## src/rtl/lsu_arb_pkg.sv

```systemverilog
// Shared types and constants for the LSU line-buffer arbiter.
package lsu_arb_pkg;

  localparam int PIXELS_PER_BEAT = 16;
  localparam int DEF_DATA_WIDTH  = PIXELS_PER_BEAT * 8;
  localparam int DEF_ADDR_WIDTH  = 14;
  localparam int STAT_WIDTH      = 16;
  localparam int MAX_RD          = 8;

  function automatic logic [2:0] onehot_to_idx(input logic [MAX_RD-1:0] oh);
    logic [2:0] idx;
    idx = '0;
    for (int i = 0; i < MAX_RD; i++)
      if (oh[i]) idx = idx | 3'(i);
    return idx;
  endfunction

endpackage

```

## src/rtl/rr_arbiter.sv

```systemverilog
// Round-robin selector: first requester at or after rr_ptr (with wrap) wins.
// stall only masks the grant; sel_valid/grant_idx still reflect the selection.
module rr_arbiter import lsu_arb_pkg::*; #(
  parameter  int NUM_RD = 3,
  localparam int IDX_W  = $clog2(NUM_RD)
) (
  input  logic [NUM_RD-1:0] req,
  input  logic [IDX_W-1:0]  rr_ptr,
  input  logic              stall,
  output logic [NUM_RD-1:0] grant,
  output logic [IDX_W-1:0]  grant_idx,
  output logic              sel_valid
);

  logic [NUM_RD-1:0] sel;
  logic              found;

  always_comb begin
    sel   = '0;
    found = 1'b0;
    for (int k = 0; k < NUM_RD; k++) begin
      if (!found && req[(int'(rr_ptr) + k) % NUM_RD]) begin
        sel[(int'(rr_ptr) + k) % NUM_RD] = 1'b1;
        found = 1'b1;
      end
    end
  end

  assign sel_valid = found;
  assign grant_idx = IDX_W'(onehot_to_idx(MAX_RD'(sel)));
  assign grant     = stall ? '0 : sel;

endmodule

```

## src/rtl/lsu_arbiter.sv

```systemverilog
// Shares the LSU line buffer between NUM_RD round-robin readers and one writer.
// Optional statistics counters are enabled with `define LSU_ARB_STATS_EN.
module lsu_arbiter import lsu_arb_pkg::*; #(
  parameter int DATA_WIDTH = DEF_DATA_WIDTH,
  parameter int ADDR_WIDTH = DEF_ADDR_WIDTH,
  parameter int NUM_RD     = 3
) (
  input  logic                         clk,
  input  logic                         rst,
  input  logic [NUM_RD-1:0]            rd_req_valid,
  input  logic [NUM_RD*ADDR_WIDTH-1:0] rd_req_addr,
  output logic [NUM_RD-1:0]            rd_req_ready,
  output logic [NUM_RD-1:0]            rd_resp_valid,
  output logic [DATA_WIDTH-1:0]        rd_resp_data,
  input  logic                         wr_valid,
  input  logic [ADDR_WIDTH-1:0]        wr_addr,
  input  logic [DATA_WIDTH-1:0]        wr_data,
  output logic                         wr_ready,
  output logic                         lsu_read_enable,
  output logic [ADDR_WIDTH-1:0]        lsu_read_ptr,
  input  logic [DATA_WIDTH-1:0]        lsu_read_data,
  output logic                         lsu_write_enable,
  output logic [ADDR_WIDTH-1:0]        lsu_write_ptr,
  output logic [DATA_WIDTH-1:0]        lsu_write_data
`ifdef LSU_ARB_STATS_EN
  ,
  input  logic                         stats_clr,
  output logic [NUM_RD*STAT_WIDTH-1:0] grant_count,
  output logic [STAT_WIDTH-1:0]        hazard_count
`endif
);

  localparam int IDX_W = $clog2(NUM_RD);

  if (NUM_RD < 2 || NUM_RD > MAX_RD) begin : g_bad_num_rd
    $error("lsu_arbiter: NUM_RD must be in 2..8");
  end

  logic [NUM_RD-1:0][ADDR_WIDTH-1:0] addr_v;
  logic [NUM_RD-1:0]                 grant;
  logic [IDX_W-1:0]                  grant_idx, rr_ptr, resp_owner;
  logic                              sel_valid, hazard, resp_vld;
  logic [ADDR_WIDTH-1:0]             sel_addr;

  assign addr_v   = rd_req_addr;
  assign sel_addr = addr_v[grant_idx];

  assign wr_ready         = !rst;
  assign lsu_write_enable = wr_valid & wr_ready;
  assign lsu_write_ptr    = wr_addr;
  assign lsu_write_data   = wr_data;

  // Buffer reads old data on a same-cycle collision, so hold the read one cycle.
  assign hazard = lsu_write_enable & sel_valid & (sel_addr == wr_addr);

  rr_arbiter #(.NUM_RD(NUM_RD)) u_rr (
    .req       (rd_req_valid),
    .rr_ptr    (rr_ptr),
    .stall     (hazard | rst),
    .grant     (grant),
    .grant_idx (grant_idx),
    .sel_valid (sel_valid)
  );

  assign rd_req_ready    = grant;
  assign lsu_read_enable = |grant;
  assign lsu_read_ptr    = sel_addr;

  always_ff @(posedge clk or posedge rst) begin
    if (rst) begin
      rr_ptr     <= '0;
      resp_vld   <= 1'b0;
      resp_owner <= '0;
    end else begin
      resp_vld <= |grant;
      if (|grant) begin
        resp_owner <= grant_idx;
        rr_ptr     <= (grant_idx == IDX_W'(NUM_RD - 1)) ? '0 : grant_idx + 1'b1;
      end
    end
  end

  assign rd_resp_valid = resp_vld ? (NUM_RD'(1) << resp_owner) : '0;
  assign rd_resp_data  = lsu_read_data;

`ifdef LSU_ARB_STATS_EN
  logic [NUM_RD-1:0][STAT_WIDTH-1:0] gcnt;
  logic [STAT_WIDTH-1:0]             hcnt;

  always_ff @(posedge clk or posedge rst) begin
    if (rst) begin
      gcnt <= '0;
      hcnt <= '0;
    end else if (stats_clr) begin
      gcnt <= '0;
      hcnt <= '0;
    end else begin
      for (int i = 0; i < NUM_RD; i++)
        if (grant[i] && gcnt[i] != '1) gcnt[i] <= gcnt[i] + 1'b1;
      if (hazard && hcnt != '1) hcnt <= hcnt + 1'b1;
    end
  end

  assign grant_count  = gcnt;
  assign hazard_count = hcnt;
`else
  // Default build carries no statistics state.
`endif

endmodule

```

## config.mk

```make
export PLATFORM = ihp-sg13g2
export DESIGN_NAME = lsu_arbiter
export DESIGN_NICKNAME = d
export VERILOG_FILES = /design/src/rtl/lsu_arb_pkg.sv /design/src/rtl/rr_arbiter.sv /design/src/rtl/lsu_arbiter.sv
export SDC_FILE = /design/constraint.sdc
export NUM_CORES = 1
export LEC_CHECK = 0
export BUFFER_PORTS_ARGS = -buffer_cell sg13g2_buf_2
export CAP_MARGIN = 20
export CORE_AREA = 22 22 189 192
export CTS_CLUSTER_DIAMETER = 60
export DETAILED_ROUTE_END_ITERATION = 6
export DIE_AREA = 0 0 211 214
export GPL_TIMING_DRIVEN = 0
export PLACE_DENSITY = 0.55
export SLEW_MARGIN = 25
export SYNTH_ARGS = -nofsm -noshare
export SYNTH_HDL_FRONTEND = slang
export SYNTH_SLANG_ARGS = --single-unit
```

## constraint.sdc

```tcl
create_clock -name clk -period 2 [get_ports clk]
set_input_delay 0.3 -clock clk [delete_from_list [all_inputs] [get_ports clk]]
set_output_delay 0.3 -clock clk [all_outputs]
set_load 0.02 [all_outputs]
```

# After elaboration in Yosys (flattened, before gate mapping)
# Cells that the tools add are included.
# classes
addsub	3
n_shift	1
div_mod_pow	3
eq_ne	2
reduce_logical	9
n_mux	28
n_bitwise	6
magnitude_cmp	7
# op_table
op	n
32-bit by 1-bit greater-or-equal comparator with 1-bit output, second input constant	3
32-bit by 4-bit less-than comparator with 1-bit output, second input constant	3
32-bit by 3-bit modulo with 32-bit output, second input constant	2
3-bit by 3-bit modulo with 32-bit output, second input constant	1
14-bit binary-select mux with 2-bit select	1
3-bit two-way mux	5
14-bit equality test	1
14-bit two-way mux	1
1-bit two-way mux	13
1-bit binary-select mux with 2-bit select	3
1-bit demux with 2-bit select	3
3-bit OR	2
1-bit logical AND	5
2-bit two-way mux	2
2-bit by 1-bit adder with 3-bit output, second input constant	1
2-bit by 2-bit adder with 3-bit output, second input constant	1
1-bit AND	3
1-bit logical NOT	3
2-bit by 3-bit less-than comparator with 1-bit output, second input constant	1
3-bit OR reduction	1
1-bit by 2-bit left shift with 3-bit output, first input constant	1
2-bit by 1-bit adder with 2-bit output, second input constant	1
2-bit equality test, second input constant	1
1-bit OR	1
# word_totals
register_bits	5
inputBits	318

# Depth between registers and ports, before layout
# Gate-level depths: netlist (run 1).
# logic_depth
word_depth	20
mapped_depth	11

# Cells and area by module
# Synthesis (run 1) repeated with hierarchy kept, for this count alone.
# hier_totals
hier_cells	424
hier_area_um2	3795.3
# modules_own_cells
module	instances	cells_per_inst	area_per_inst_um2
lsu_arbiter	1	405	3633.8
rr_arbiter	1	19	161.5

# Worst setup path before layout (run 1)
# OpenSTA, ideal clock, no wires.
# synth_timing
path_kind	input port to output port
from	in rd_req_valid[0]
to	out lsu_read_enable
path_slack_ps	-43
stages	9
required_ps	1700
n_path_buf	2
arrival_ps	1743
cell_sequence	buf_4 a21o_1 a221oi_1 buf_8 mux2_1 mux2_1 xnor2_1 and3_1 a221oi_1
# synth_between
elab_chain_cells	19
elab_cells_between_ends	31
# synth_lines
element	line_no	rtl
start, declared	lsu_arbiter.sv:10	input logic [NUM_RD-1:0] rd_req_valid,
1-bit binary-select mux with 2-bit select	rr_arbiter.sv:22	if (!found && req[(int'(rr_ptr) + k) % NUM_RD]) begin
1-bit two-way mux (not written as such) (2 in a row)	rr_arbiter.sv:22	
1-bit two-way mux	rr_arbiter.sv:22	
1-bit logical NOT	rr_arbiter.sv:22	
1-bit logical AND	rr_arbiter.sv:22	
1-bit two-way mux	rr_arbiter.sv:22	
1-bit logical NOT	rr_arbiter.sv:22	
1-bit logical AND	rr_arbiter.sv:22	
[... 3 more ...]	-	
14-bit binary-select mux with 2-bit select (*)	lsu_arbiter.sv:46	assign sel_addr = addr_v[grant_idx];
14-bit two-way mux (not written as such) (*)	lsu_arbiter.sv:46	
named net lsu_read_ptr[11]	lsu_arbiter.sv:20	output logic [ADDR_WIDTH-1:0] lsu_read_ptr,
14-bit equality test (*)	lsu_arbiter.sv:54	assign hazard = lsu_write_enable & sel_valid & (sel_addr == wr_addr);
1-bit AND (*)	lsu_arbiter.sv:54	
1-bit OR (*)	lsu_arbiter.sv:59	.stall (hazard | rst),
3-bit two-way mux (*)	rr_arbiter.sv:31	assign grant = stall ? '0 : sel;
3-bit OR reduction (*)	lsu_arbiter.sv:66	assign lsu_read_enable = |grant;
end, declared	lsu_arbiter.sv:19	output logic lsu_read_enable,
# Mark *: on every way through the listed nets, which the timed path passes. The rest lies on a longest branch. The select of a mux whose other input is x is not followed.

==> results of run 1 <==
## cell usage after synthesis (all sizes together)
master	count
a21o	2
a21oi	9
a221oi	10
a22oi	10
and2	12
and3	1
and4	3
buf	281
dfrbpq	4
inv	24
mux2	27
nand2	18
nand2b	4
nand3	9
nand3b	7
nand4	1
nor2	15
nor2b	8
nor3	4
nor4	4
o21ai	15
or3	5
or4	1
xnor2	2
## worst max path at each step
| stage | startpoint | to | slack, ps | cells after the start |
|---|---|---|---|---|
| final | resp_owner[0]$_DFFE_PP0P_ | rd_req_ready[0] | -260 | 15 |
| after global routing | resp_owner[0]$_DFFE_PP0P_ | rd_req_ready[2] | -450 | 15 |
| after CTS | rd_req_valid[2] | rd_req_ready[2] | -330 | 16 |
| after detailed placement | rd_req_valid[2] | rd_req_ready[2] | -1020 | 13 |
| after global placement | rd_req_valid[2] | rd_req_ready[2] | -590 | 11 |
| after floorplan | rd_req_valid[2] | lsu_read_enable | -40 | 9 |
## routing by layer
layer / wire length [µm] / track usage, % / vias to the layer above
Metal4: 147 / 0 / 0
Metal2: 15000 / 18.3 / 1779
Metal3: 14700 / 14.3 / 28
Metal1: - / - / 2069
Metal5: 0 / 0 / -
## area by class of cell
type | count | area [µm²]
buffer | 280 | 2140
clock buffer | 3 | 70.8
fill | 1979 | 19600
inverter | 24 | 136
multi-input combinational | 167 | 1900
sequential | 4 | 200
timing repair buffer | 394 | 3690
## cells by family after synthesis
family | count (synthesis)
compound gates | 46
xor+xnor | 2
simple gates | 92
mux | 27
flops | 4
buf+inv | 305
## worst reg2reg max path, stage by stage (launching register included)
cell and delay [ps]:
dfrbpq_2 180, buf_8 80, a21o_1 100, a221oi_1 130
buf_2 120, buf_8 80, buf_16 70, buf_1 70
mux2_1 180, mux2_1 140, a22oi_1 130, nand4_1 140
buf_2 120, o21ai_1 140, buf_1 100, buf_2 70
buf_1 60, buf_1 60, buf_1 60, o21ai_1 40
## where the power goes
group	switching [W]	internal [W]	total (W)
logic	0.000580	0.000533	0.00111
clock network	0.0000262	0.000110	0.000137
registers	0.00000842	0.000129	0.000138
total	0.000615	0.000772	0.00139
## state kept, by name (all words and copies together) (netlist names)
signal      count
rr_ptr          1
resp_owner      2
resp_vld        1
## what timing repair did
item,in CTS,in global routing
setup endpoints to repair,18,7
pin swaps,11,12
resized for setup,32,9
setup buffers,23,18
## metrics by stage
step / utilization, % / worst slack, ps / setup TNS [ps] / cells / hold slack (ps)
floorplan: - / -38.3 / -77.1 / 476 / 301
global placement: 27.3 / -589 / -3210 / 828 / 329
detailed placement: 27.6 / -1020 / -8800 / 840 / 327
CTS: 29.2 / -328 / -1520 / 866 / 331
global route: 29.4 / -450 / -2270 / 872 / 364
finish: 29.4 / -264 / -1170 / 872 / 332
==> impl_metrics.py, run 1 <==
metrics = {
    "power": {
        "powerDensity_nw_per_um2": 171,
        "finalPower_w": 0.00139,
        "irDropWorstVdd_mv": 2.10,
        "p_leak_nw": 1270,
    },
    "drt": {
        "wl_per_cell_um": 34.3,
        "drt_iter0_drc": 190,
        "ant_nets": 0,
        "firstDrtPassIters": 4,
        "finalWirelength_mm": 29.9,
        "drcViolationCount": 0,
        "num_vias": 3876,
        "viasPerCell": 4.44,
    },
    "floorplanning": {
        "dieArea_um2": 45200,
        "die_h_um": 214,
        "coreArea_um2": 27700,
        "ios": 611,
        "rows": 44,
        "initial_core_util_pct": 15.7,
        "taps": 0,
        "die_w_um": 211,
    },
    "worst_setup_path": {
        "reg2reg_slack_ps": -180,
        "crit_path_start_kind": "flip-flop",
        "critPathBufInv": 7,
        "critPathKind": "reg -> out",
        "end_kind": "primary output",
        "cp.arrival_ps": 1960,
        "worstPathMaxFanout": 7,
        "reg2reg_to": "resp_owner[0]$_DFFE_PP0P_",
        "crit_chain": "buf_8, a21o_1, a221oi_1, buf_2, buf_8, buf_16, buf_1, mux2_1, mux2_1, a22oi_1, nand4_1, buf_2, o21ai_1, nor3_2, buf_4",
        "crit_path_top_delay_cell": "dfrbpq_2",
        "worstPathRequired_ps": 1700,
        "rr_worst_depth": 19,
        "timing.critical_path.slowest_cell_delay_ps": 180,
        "critPathTopFamily": "buffers and inverters",
        "reg2reg_from": "resp_owner[0]$_DFFE_PP0P_",
    },
    "placement": {
        "dpl_cell_area_um2": 7650,
        "hpwl_mm": 28.1,
        "gp_congestion": 0.679,
        "io_buffers": 352,
    },
    "sta": {
        "timing.fmax_ghz": 0.442,
        "min_period_ps": 2260,
        "slew_violations": 0,
        "fin_crit_sh_pct": 113,
        "rsz0062_at_grt": "true",
        "drv_fanout": 0,
        "setup_viol": 5,
        "setup_slack_ps": -264,
        "slew_headroom_pct": 92.3,
        "hold_viol": 0,
        "worstMarginPinSlew_ps": 194,
        "finClkSkew_ps": 0.178,
    },
    "worst_hold_path": {
        "hp-class": "reg -> reg",
        "min-delay-start": "resp_owner[1]$_DFFE_PP0P_",
        "holdPathEnd": "resp_owner[1]$_DFFE_PP0P_",
        "whs_path_depth": 2,
    },
    "global_route": {
        "grt_pass1_vias": 4144,
        "grt_usage_pct": 8.06,
        "grt_max_degree": 9,
        "grt_pass1_wl_mm": 38.9,
        "overflow": 0,
        "antenna_found_initial": 0,
    },
    "status": {
        "violations": "negative setup slack",
        "status": "finished with violations",
    },
    "synth": {
        "post_synth_xor_area_fraction_pct": 0.669,
        "synth_compound_area_share_pct": 11.4,
        "synthSimpleGateAreaFrac_pct": 20.0,
        "ys_warn_count": 1,
        "synth.area.top_cells": "buf_1, mux2_1, dfrbpq_1",
        "muxShareOfSynthArea_pct": 11.4,
        "synth_top_area_share_pct": 46.0,
        "synthCells": 476,
        "synth_top_cell_by_area": "buf_1",
        "synth_area_per_cell_um2": 9.12,
        "synthDistinctLibCells": 31,
        "synth_comb_area_leader": "buffers and inverters",
        "syn_nets": 794,
        "ys_seq_area_share_pct": 4.51,
        "synth_area_um2": 4340,
        "ys_ff_latch": 4,
    },
    "cts": {
        "htree_levels": 1,
        "cts-root-buf": "buf_8",
        "clock_latency_ps": 120,
        "cts_max_path_buffers": 2,
        "clkSinkCount": 4,
        "cts_buffers": 3,
        "postCtsHoldBufs": 0,
        "path_clk_slew_ps": 20,
        "cts_tree": "built",
    },
    "layout": {
        "nNetsFinal": 1192,
        "final_common_cell": "buf_2",
        "diodes": 0,
        "drive_above_1_share_pct": 44.8,
        "final_cell_mix": "buf_2, buf_1, mux2_1",
        "syn_to_final_growth_pct": 87.4,
        "final_area_um2": 8140,
    },
    "job": {
        "drv_cap": 0,
    },
}
(Power assumes the default switching activity.)
==> inputs of run 2 (changes only) <==
==> constraint.sdc (replaced) <==
create_clock -name clk -period 2 [get_ports clk]
set_input_delay 0.4 -clock clk [delete_from_list [all_inputs] [get_ports clk]]
set_output_delay 0.4 -clock clk [all_outputs]
set_load 0.02 [all_outputs]
==> impl_metrics.py, run 2 (same netlist as run 1, synthesis figures left out) <==
metrics = {
    "worst_hold_path": {
        "hp-class": "reg -> reg",
        "whs_path_depth": 2,
    },
    "floorplanning": {
        "initial_core_util_pct": 15.7,
        "coreArea_um2": 27700,
        "die_w_um": 211,
        "dieArea_um2": 45200,
        "rows": 44,
        "taps": 0,
        "ios": 611,
        "die_h_um": 214,
    },
    "drt": {
        "wl_metal4_um": 184,
        "finalWirelength_mm": 29.8,
        "wl_per_cell_um": 34.3,
        "drcViolationCount": 0,
        "wl_metal3_mm": 14.6,
        "ant_nets": 0,
        "num_vias": 3782,
        "wl_metal2_mm": 15.0,
        "viasPerCell": 4.35,
        "firstDrtPassIters": 4,
        "drt_iter0_drc": 143,
    },
    "layout": {
        "largestRegisters": "resp_owner (2), resp_vld (1), rr_ptr (1)",
        "nNetsFinal": 1189,
        "final_common_cell": "buf_2",
        "largest_register_ffs": 2,
        "fin_cells": 869,
        "final_util_pct": 29.4,
        "regMostFlops": "resp_owner",
        "syn_to_final_growth_pct": 87.5,
        "diodes": 0,
        "drive_above_1_share_pct": 44.8,
        "final_cell_mix": "buf_2, buf_1, inv_1, mux2_1, nand2_1",
    },
    "status": {
        "violations": "negative setup slack",
        "status": "finished with violations",
    },
    "global_route": {
        "antenna_found_initial": 0,
        "grt_pass1_wl_mm": 39.0,
        "grt_pass1_vias": 4105,
        "grt_usage_pct": 8.12,
        "grt_max_degree": 9,
        "overflow": 0,
    },
    "worst_setup_path": {
        "rr_worst_depth": 22,
        "critPathKind": "in -> out",
        "cp.arrival_ps": 2080,
        "worstPathRequired_ps": 1600,
        "worstPathMaxFanout": 6,
        "crit_path_start_kind": "input port",
        "end_kind": "primary output",
    },
    "placement": {
        "hpwl_mm": 28.2,
        "io_buffers": 352,
        "gp_congestion": 0.687,
        "dp_cells": 840,
    },
    "power": {
        "powerDensity_nw_per_um2": 170,
        "p_leak_nw": 1280,
        "irDropWorstVdd_mv": 3.93,
    },
    "sta": {
        "finClkSkew_ps": 0.196,
        "setup_viol": 7,
        "slew_violations": 0,
        "min_period_ps": 2480,
        "fin_crit_sh_pct": 124,
        "slew_headroom_pct": 92.3,
        "hold_viol": 0,
        "rsz0062_at_grt": "true",
        "drv_fanout": 0,
        "worstMarginPinSlew_ps": 193,
        "timing.fmax_ghz": 0.404,
        "setup_slack_ps": -478,
    },
    "cts": {
        "cts_tree": "built",
        "clkSinkCount": 4,
        "htree_levels": 1,
        "path_clk_slew_ps": 20,
        "clock_latency_ps": 120,
        "cts-root-buf": "buf_8",
        "cts_buffers": 3,
        "cts_max_path_buffers": 2,
    },
    "job": {
        "drv_cap": 0,
    },
}
==> run 2: through the flow <==
stage | cell area, µm² | hold slack, ps | TNS (ps) | setup slack (ps) | power (W)
after floorplan | 4370 | 292 | -1150 | -237 | 0.000742
final | 8140 | 327 | -2450 | -478 | 0.00138
after global placement | 7560 | 313 | -5630 | -860 | 0.00115
after global routing | 8140 | 363 | -3700 | -670 | 0.00147
after CTS | 8030 | 322 | -2280 | -509 | 0.00137
after detailed placement | 7650 | 317 | -13760 | -1310 | 0.00117
==> run 2: worst paths after layout <==
path | start | end | slack (ps)
worst max-delay path | rd_req_valid[2] | rd_req_ready[0] | -480
worst min-delay path | resp_owner[1]$_DFFE_PP0P_ | resp_owner[1]$_DFFE_PP0P_ | 330
worst max register to register | rr_ptr[0]$_DFFE_PP0P_ | rr_ptr[0]$_DFFE_PP0P_ | -320
worst min register to register | resp_owner[1]$_DFFE_PP0P_ | resp_owner[1]$_DFFE_PP0P_ | 330
max in group asynchronous | rst | resp_owner[1]$_DFFE_PP0P_ | 1320
min in group asynchronous | rst | rr_ptr[0]$_DFFE_PP0P_ | 660
==> run 2: cell type report <==
| class | count | area, µm² |
|---|---|---|
| Clock buffer | 3 | 70.8 |
| Buffer | 281 | 2160 |
| Sequential cell | 4 | 196 |
| Timing Repair Buffer | 390 | 3680 |
| Multi-Input combinational cell | 167 | 1900 |
| Inverter | 24 | 134 |
| Fill cell | 1960 | 19600 |
==> run 2: report_power, final <==
part,switching (W),internal (W)
Clock,0.0000269,0.000110
Sequential,0.00000512,0.000127
Combinational,0.000582,0.000529
Total,0.000614,0.000765
==> run 2: repair_timing <==
action                     4_1_cts  5_1_grt
hold endpoints to repair         0        0
setup buffers                   16       10
pin swaps                       11        6
hold buffers                     0        0
gates resized for setup         28        5
setup endpoints to repair       22       10
==> run 2: metal layers <==
layer	GRT usage (%)	vias to the layer above	share of wire (%)
Metal1	-	2066	-
Metal2	18.4	1694	50
Metal3	14.5	22	49
Metal4	0	0	0.62
Metal5	0	-	0
==> run 2: critical path, cell delays in order <==
cell and delay (ps):
buf_16 60, buf_16 70, a21o_1 110, a221oi_1 120, buf_2 130, buf_8 80
buf_1 90, mux2_1 190, mux2_1 130, a22oi_1 170, nand3_1 180, o21ai_1 190
nor3_2 60, buf_4 100
==> inputs of run 3 (changes only) <==
--- a/config.mk
+++ b/config.mk
@@ -12,7 +12,7 @@
 export DETAILED_ROUTE_END_ITERATION = 6
 export DIE_AREA = 0 0 211 214
 export GPL_TIMING_DRIVEN = 0
-export PLACE_DENSITY = 0.55
+export PLACE_DENSITY = 0.53
 export SLEW_MARGIN = 25
 export SYNTH_ARGS = -nofsm -noshare
 export SYNTH_HDL_FRONTEND = slang
==> constraint.sdc (replaced) <==
create_clock -name clk -period 2.79 [get_ports clk]
set_input_delay 0.558 -clock clk [delete_from_list [all_inputs] [get_ports clk]]
set_output_delay 0.558 -clock clk [all_outputs]
set_load 0.02 [all_outputs]
==> impl_metrics.py, run 3 (same netlist as run 1, synthesis figures left out) <==
metrics = {
    "status": {
        "status": "finished with violations",
        "violations": "negative setup slack",
    },
    "power": {
        "clkPwrFrac_pct": 10.0,
        "power_frac_seq_pct": 9.7,
        "internal_power_w": 0.000539,
        "p_leak_nw": 1270,
        "irDropWorstVdd_mv": 5.68,
        "powerDensity_nw_per_um2": 119,
        "comb_power_share_pct": 80.2,
        "swShare_pct": 44.7,
        "p_sw_w": 0.000437,
    },
    "global_route": {
        "grt_usage_pct": 8.18,
        "grt_pass1_wl_mm": 39.3,
        "grt_pass1_vias": 4318,
        "antenna_found_initial": 0,
        "overflow": 0,
        "grt_max_degree": 9,
    },
    "sta": {
        "slew_headroom_pct": 91.6,
        "worstMarginPinSlew_ps": 212,
        "timing.fmax_ghz": 0.355,
        "hold_viol": 0,
        "drv_fanout": 0,
        "rsz0062_at_grt": "true",
        "setup_viol": 1,
        "finClkSkew_ps": 0.0108,
        "min_period_ps": 2820,
        "fin_crit_sh_pct": 101,
        "slew_violations": 0,
        "setup_slack_ps": -29.2,
    },
    "worst_setup_path": {
        "timing.critical_path.slowest_cell_delay_ps": 190,
        "worstPathMaxFanout": 6,
        "crit_path_top_delay_cell": "mux2_2",
        "rr_worst_depth": 25,
        "worstPathRequired_ps": 2230,
        "reg2reg_slack_ps": 90,
        "critPathKind": "in -> out",
        "reg2reg_from": "rr_ptr[0]$_DFFE_PP0P_",
        "cp-startpoint": "rd_req_valid[2]",
        "cp.arrival_ps": 2260,
        "crit_path_start_kind": "input port",
        "crit_chain": "buf_16, a21o_1, a221oi_1, buf_2, buf_8, buf_16, mux2_2, mux2_1, a221oi_1, nand4_1, buf_4, o21ai_1, buf_1, inv_2, buf_8",
        "end_kind": "primary output",
    },
    "layout": {
        "final_cell_mix": "buf_2, buf_1, mux2_1",
        "nNetsFinal": 1207,
        "regMostFlops": "resp_owner",
        "final_util_pct": 29.5,
        "largestRegisters": "resp_owner (2), resp_vld (1), rr_ptr (1)",
        "syn_to_final_growth_pct": 88.5,
        "fill_cells": 1955,
        "diodes": 0,
        "fin_cells": 887,
        "largest_register_ffs": 2,
        "drive_above_1_share_pct": 43.0,
        "final_common_cell": "buf_2",
    },
    "cts": {
        "cts_max_path_buffers": 2,
        "clock_latency_ps": 120,
        "cts_tree": "built",
        "clkSinkCount": 4,
        "htree_levels": 1,
        "cts-root-buf": "buf_8",
        "path_clk_slew_ps": 20,
        "cts_buffers": 3,
    },
    "placement": {
        "hpwl_mm": 28.1,
        "dp_cells": 840,
        "io_buffers": 352,
        "gp_congestion": 0.676,
    },
    "floorplanning": {
        "taps": 0,
        "die_h_um": 214,
        "rows": 44,
        "dieArea_um2": 45200,
        "initial_core_util_pct": 15.7,
        "coreArea_um2": 27700,
        "die_w_um": 211,
        "ios": 611,
    },
    "drt": {
        "firstDrtPassIters": 6,
        "drcViolationCount": 0,
        "wl_metal4_um": 91,
        "drt_iter0_drc": 155,
        "finalWirelength_mm": 30.1,
        "viasPerCell": 4.44,
        "ant_nets": 0,
        "num_vias": 3935,
        "wl_per_cell_um": 33.9,
        "wl_metal2_mm": 15.4,
        "wl_metal3_mm": 14.6,
    },
    "job": {
        "drv_cap": 0,
    },
    "worst_hold_path": {
        "hp-class": "reg -> reg",
        "min-delay-start": "resp_owner[1]$_DFFE_PP0P_",
        "whs_path_depth": 2,
    },
}
-- run 3: cell count changes in the layout (fill, tap and decap cells not counted), moves of 2 or more --
cell	change
buf_1	+21
mux2_2	-2
buf_4	+2
buf_8	-3
mux2_1	+2
-- run 3: cell type report --
type	count	area (µm²)	share of cell area, %
Buffer	281	2170	26.5
Clock buffer	3	70.8	0.865
Inverter	24	132	1.62
Multi-Input combinational cell	167	1890	23.1
Sequential cell	4	196	2.39
Timing Repair Buffer	408	3720	45.5
-- run 3: timing repair --
action | in CTS | in global routing
endpoints found under the hold margin | 0 | 0
setup buffers | 40 | 8
pin swaps | 9 | 8
resized for setup | 17 | 10
hold buffers | 0 | 0
setup endpoints to repair | 7 | 6
-- run 3: worst paths after layout --
kind                                             end
setup / recovery                     rd_req_ready[2]
max in group asynchronous  resp_owner[1]$_DFFE_PP0P_
min in group asynchronous      rr_ptr[0]$_DFFE_PP0P_
hold reg to reg            resp_owner[1]$_DFFE_PP0P_
setup reg to reg           resp_owner[0]$_DFFE_PP0P_
hold / removal             resp_owner[1]$_DFFE_PP0P_
-- run 3: per-layer routing --
metal   part of all wire [%]  up-vias  global-route usage (%)
Metal3                    48       30                    14.4
Metal2                    51     1798                    18.8
Metal4                  0.30        2                       0
Metal1                     -     2105                       -
Metal5                0.0033        -                       0
-- run 3: stage by stage --
| stage | area [µm²] | setup WS [ps] | power [W] | hold WS [ps] | TNS, ps |
|---|---|---|---|---|---|
| floorplan | 4340 | 231 | 0.000529 | 300 | 0 |
| finish | 8180 | -29.2 | 0.000978 | 338 | -29.2 |
| CTS | 8110 | -160 | 0.000977 | 333 | -562 |
| detailed placement | 7620 | -823 | 0.000834 | 330 | -3740 |
| global route | 8180 | -209 | 0.00104 | 372 | -1080 |
| global placement | 7540 | -362 | 0.000822 | 327 | -1090 |
-- run 3: critical path, delay by kind of cell --
kind	cells	cell delay (ps)
AND/OR/NAND/NOR	1	150
buffers and inverters	8	670
AO/OA/AOI/OAI	4	560
multiplexers	2	320
-- run 3: power by group through the flow --
stage	logic, W	registers [W]	clock network, W
3_5_place_dp	0.000739	0.0000954	0
3_3_place_gp	0.000724	0.0000980	0
6_report	0.000784	0.0000950	0.0000981
5_1_grt	0.000847	0.0000958	0.000100
4_1_cts	0.000784	0.0000950	0.0000982
2_1_floorplan	0.000433	0.0000961	0
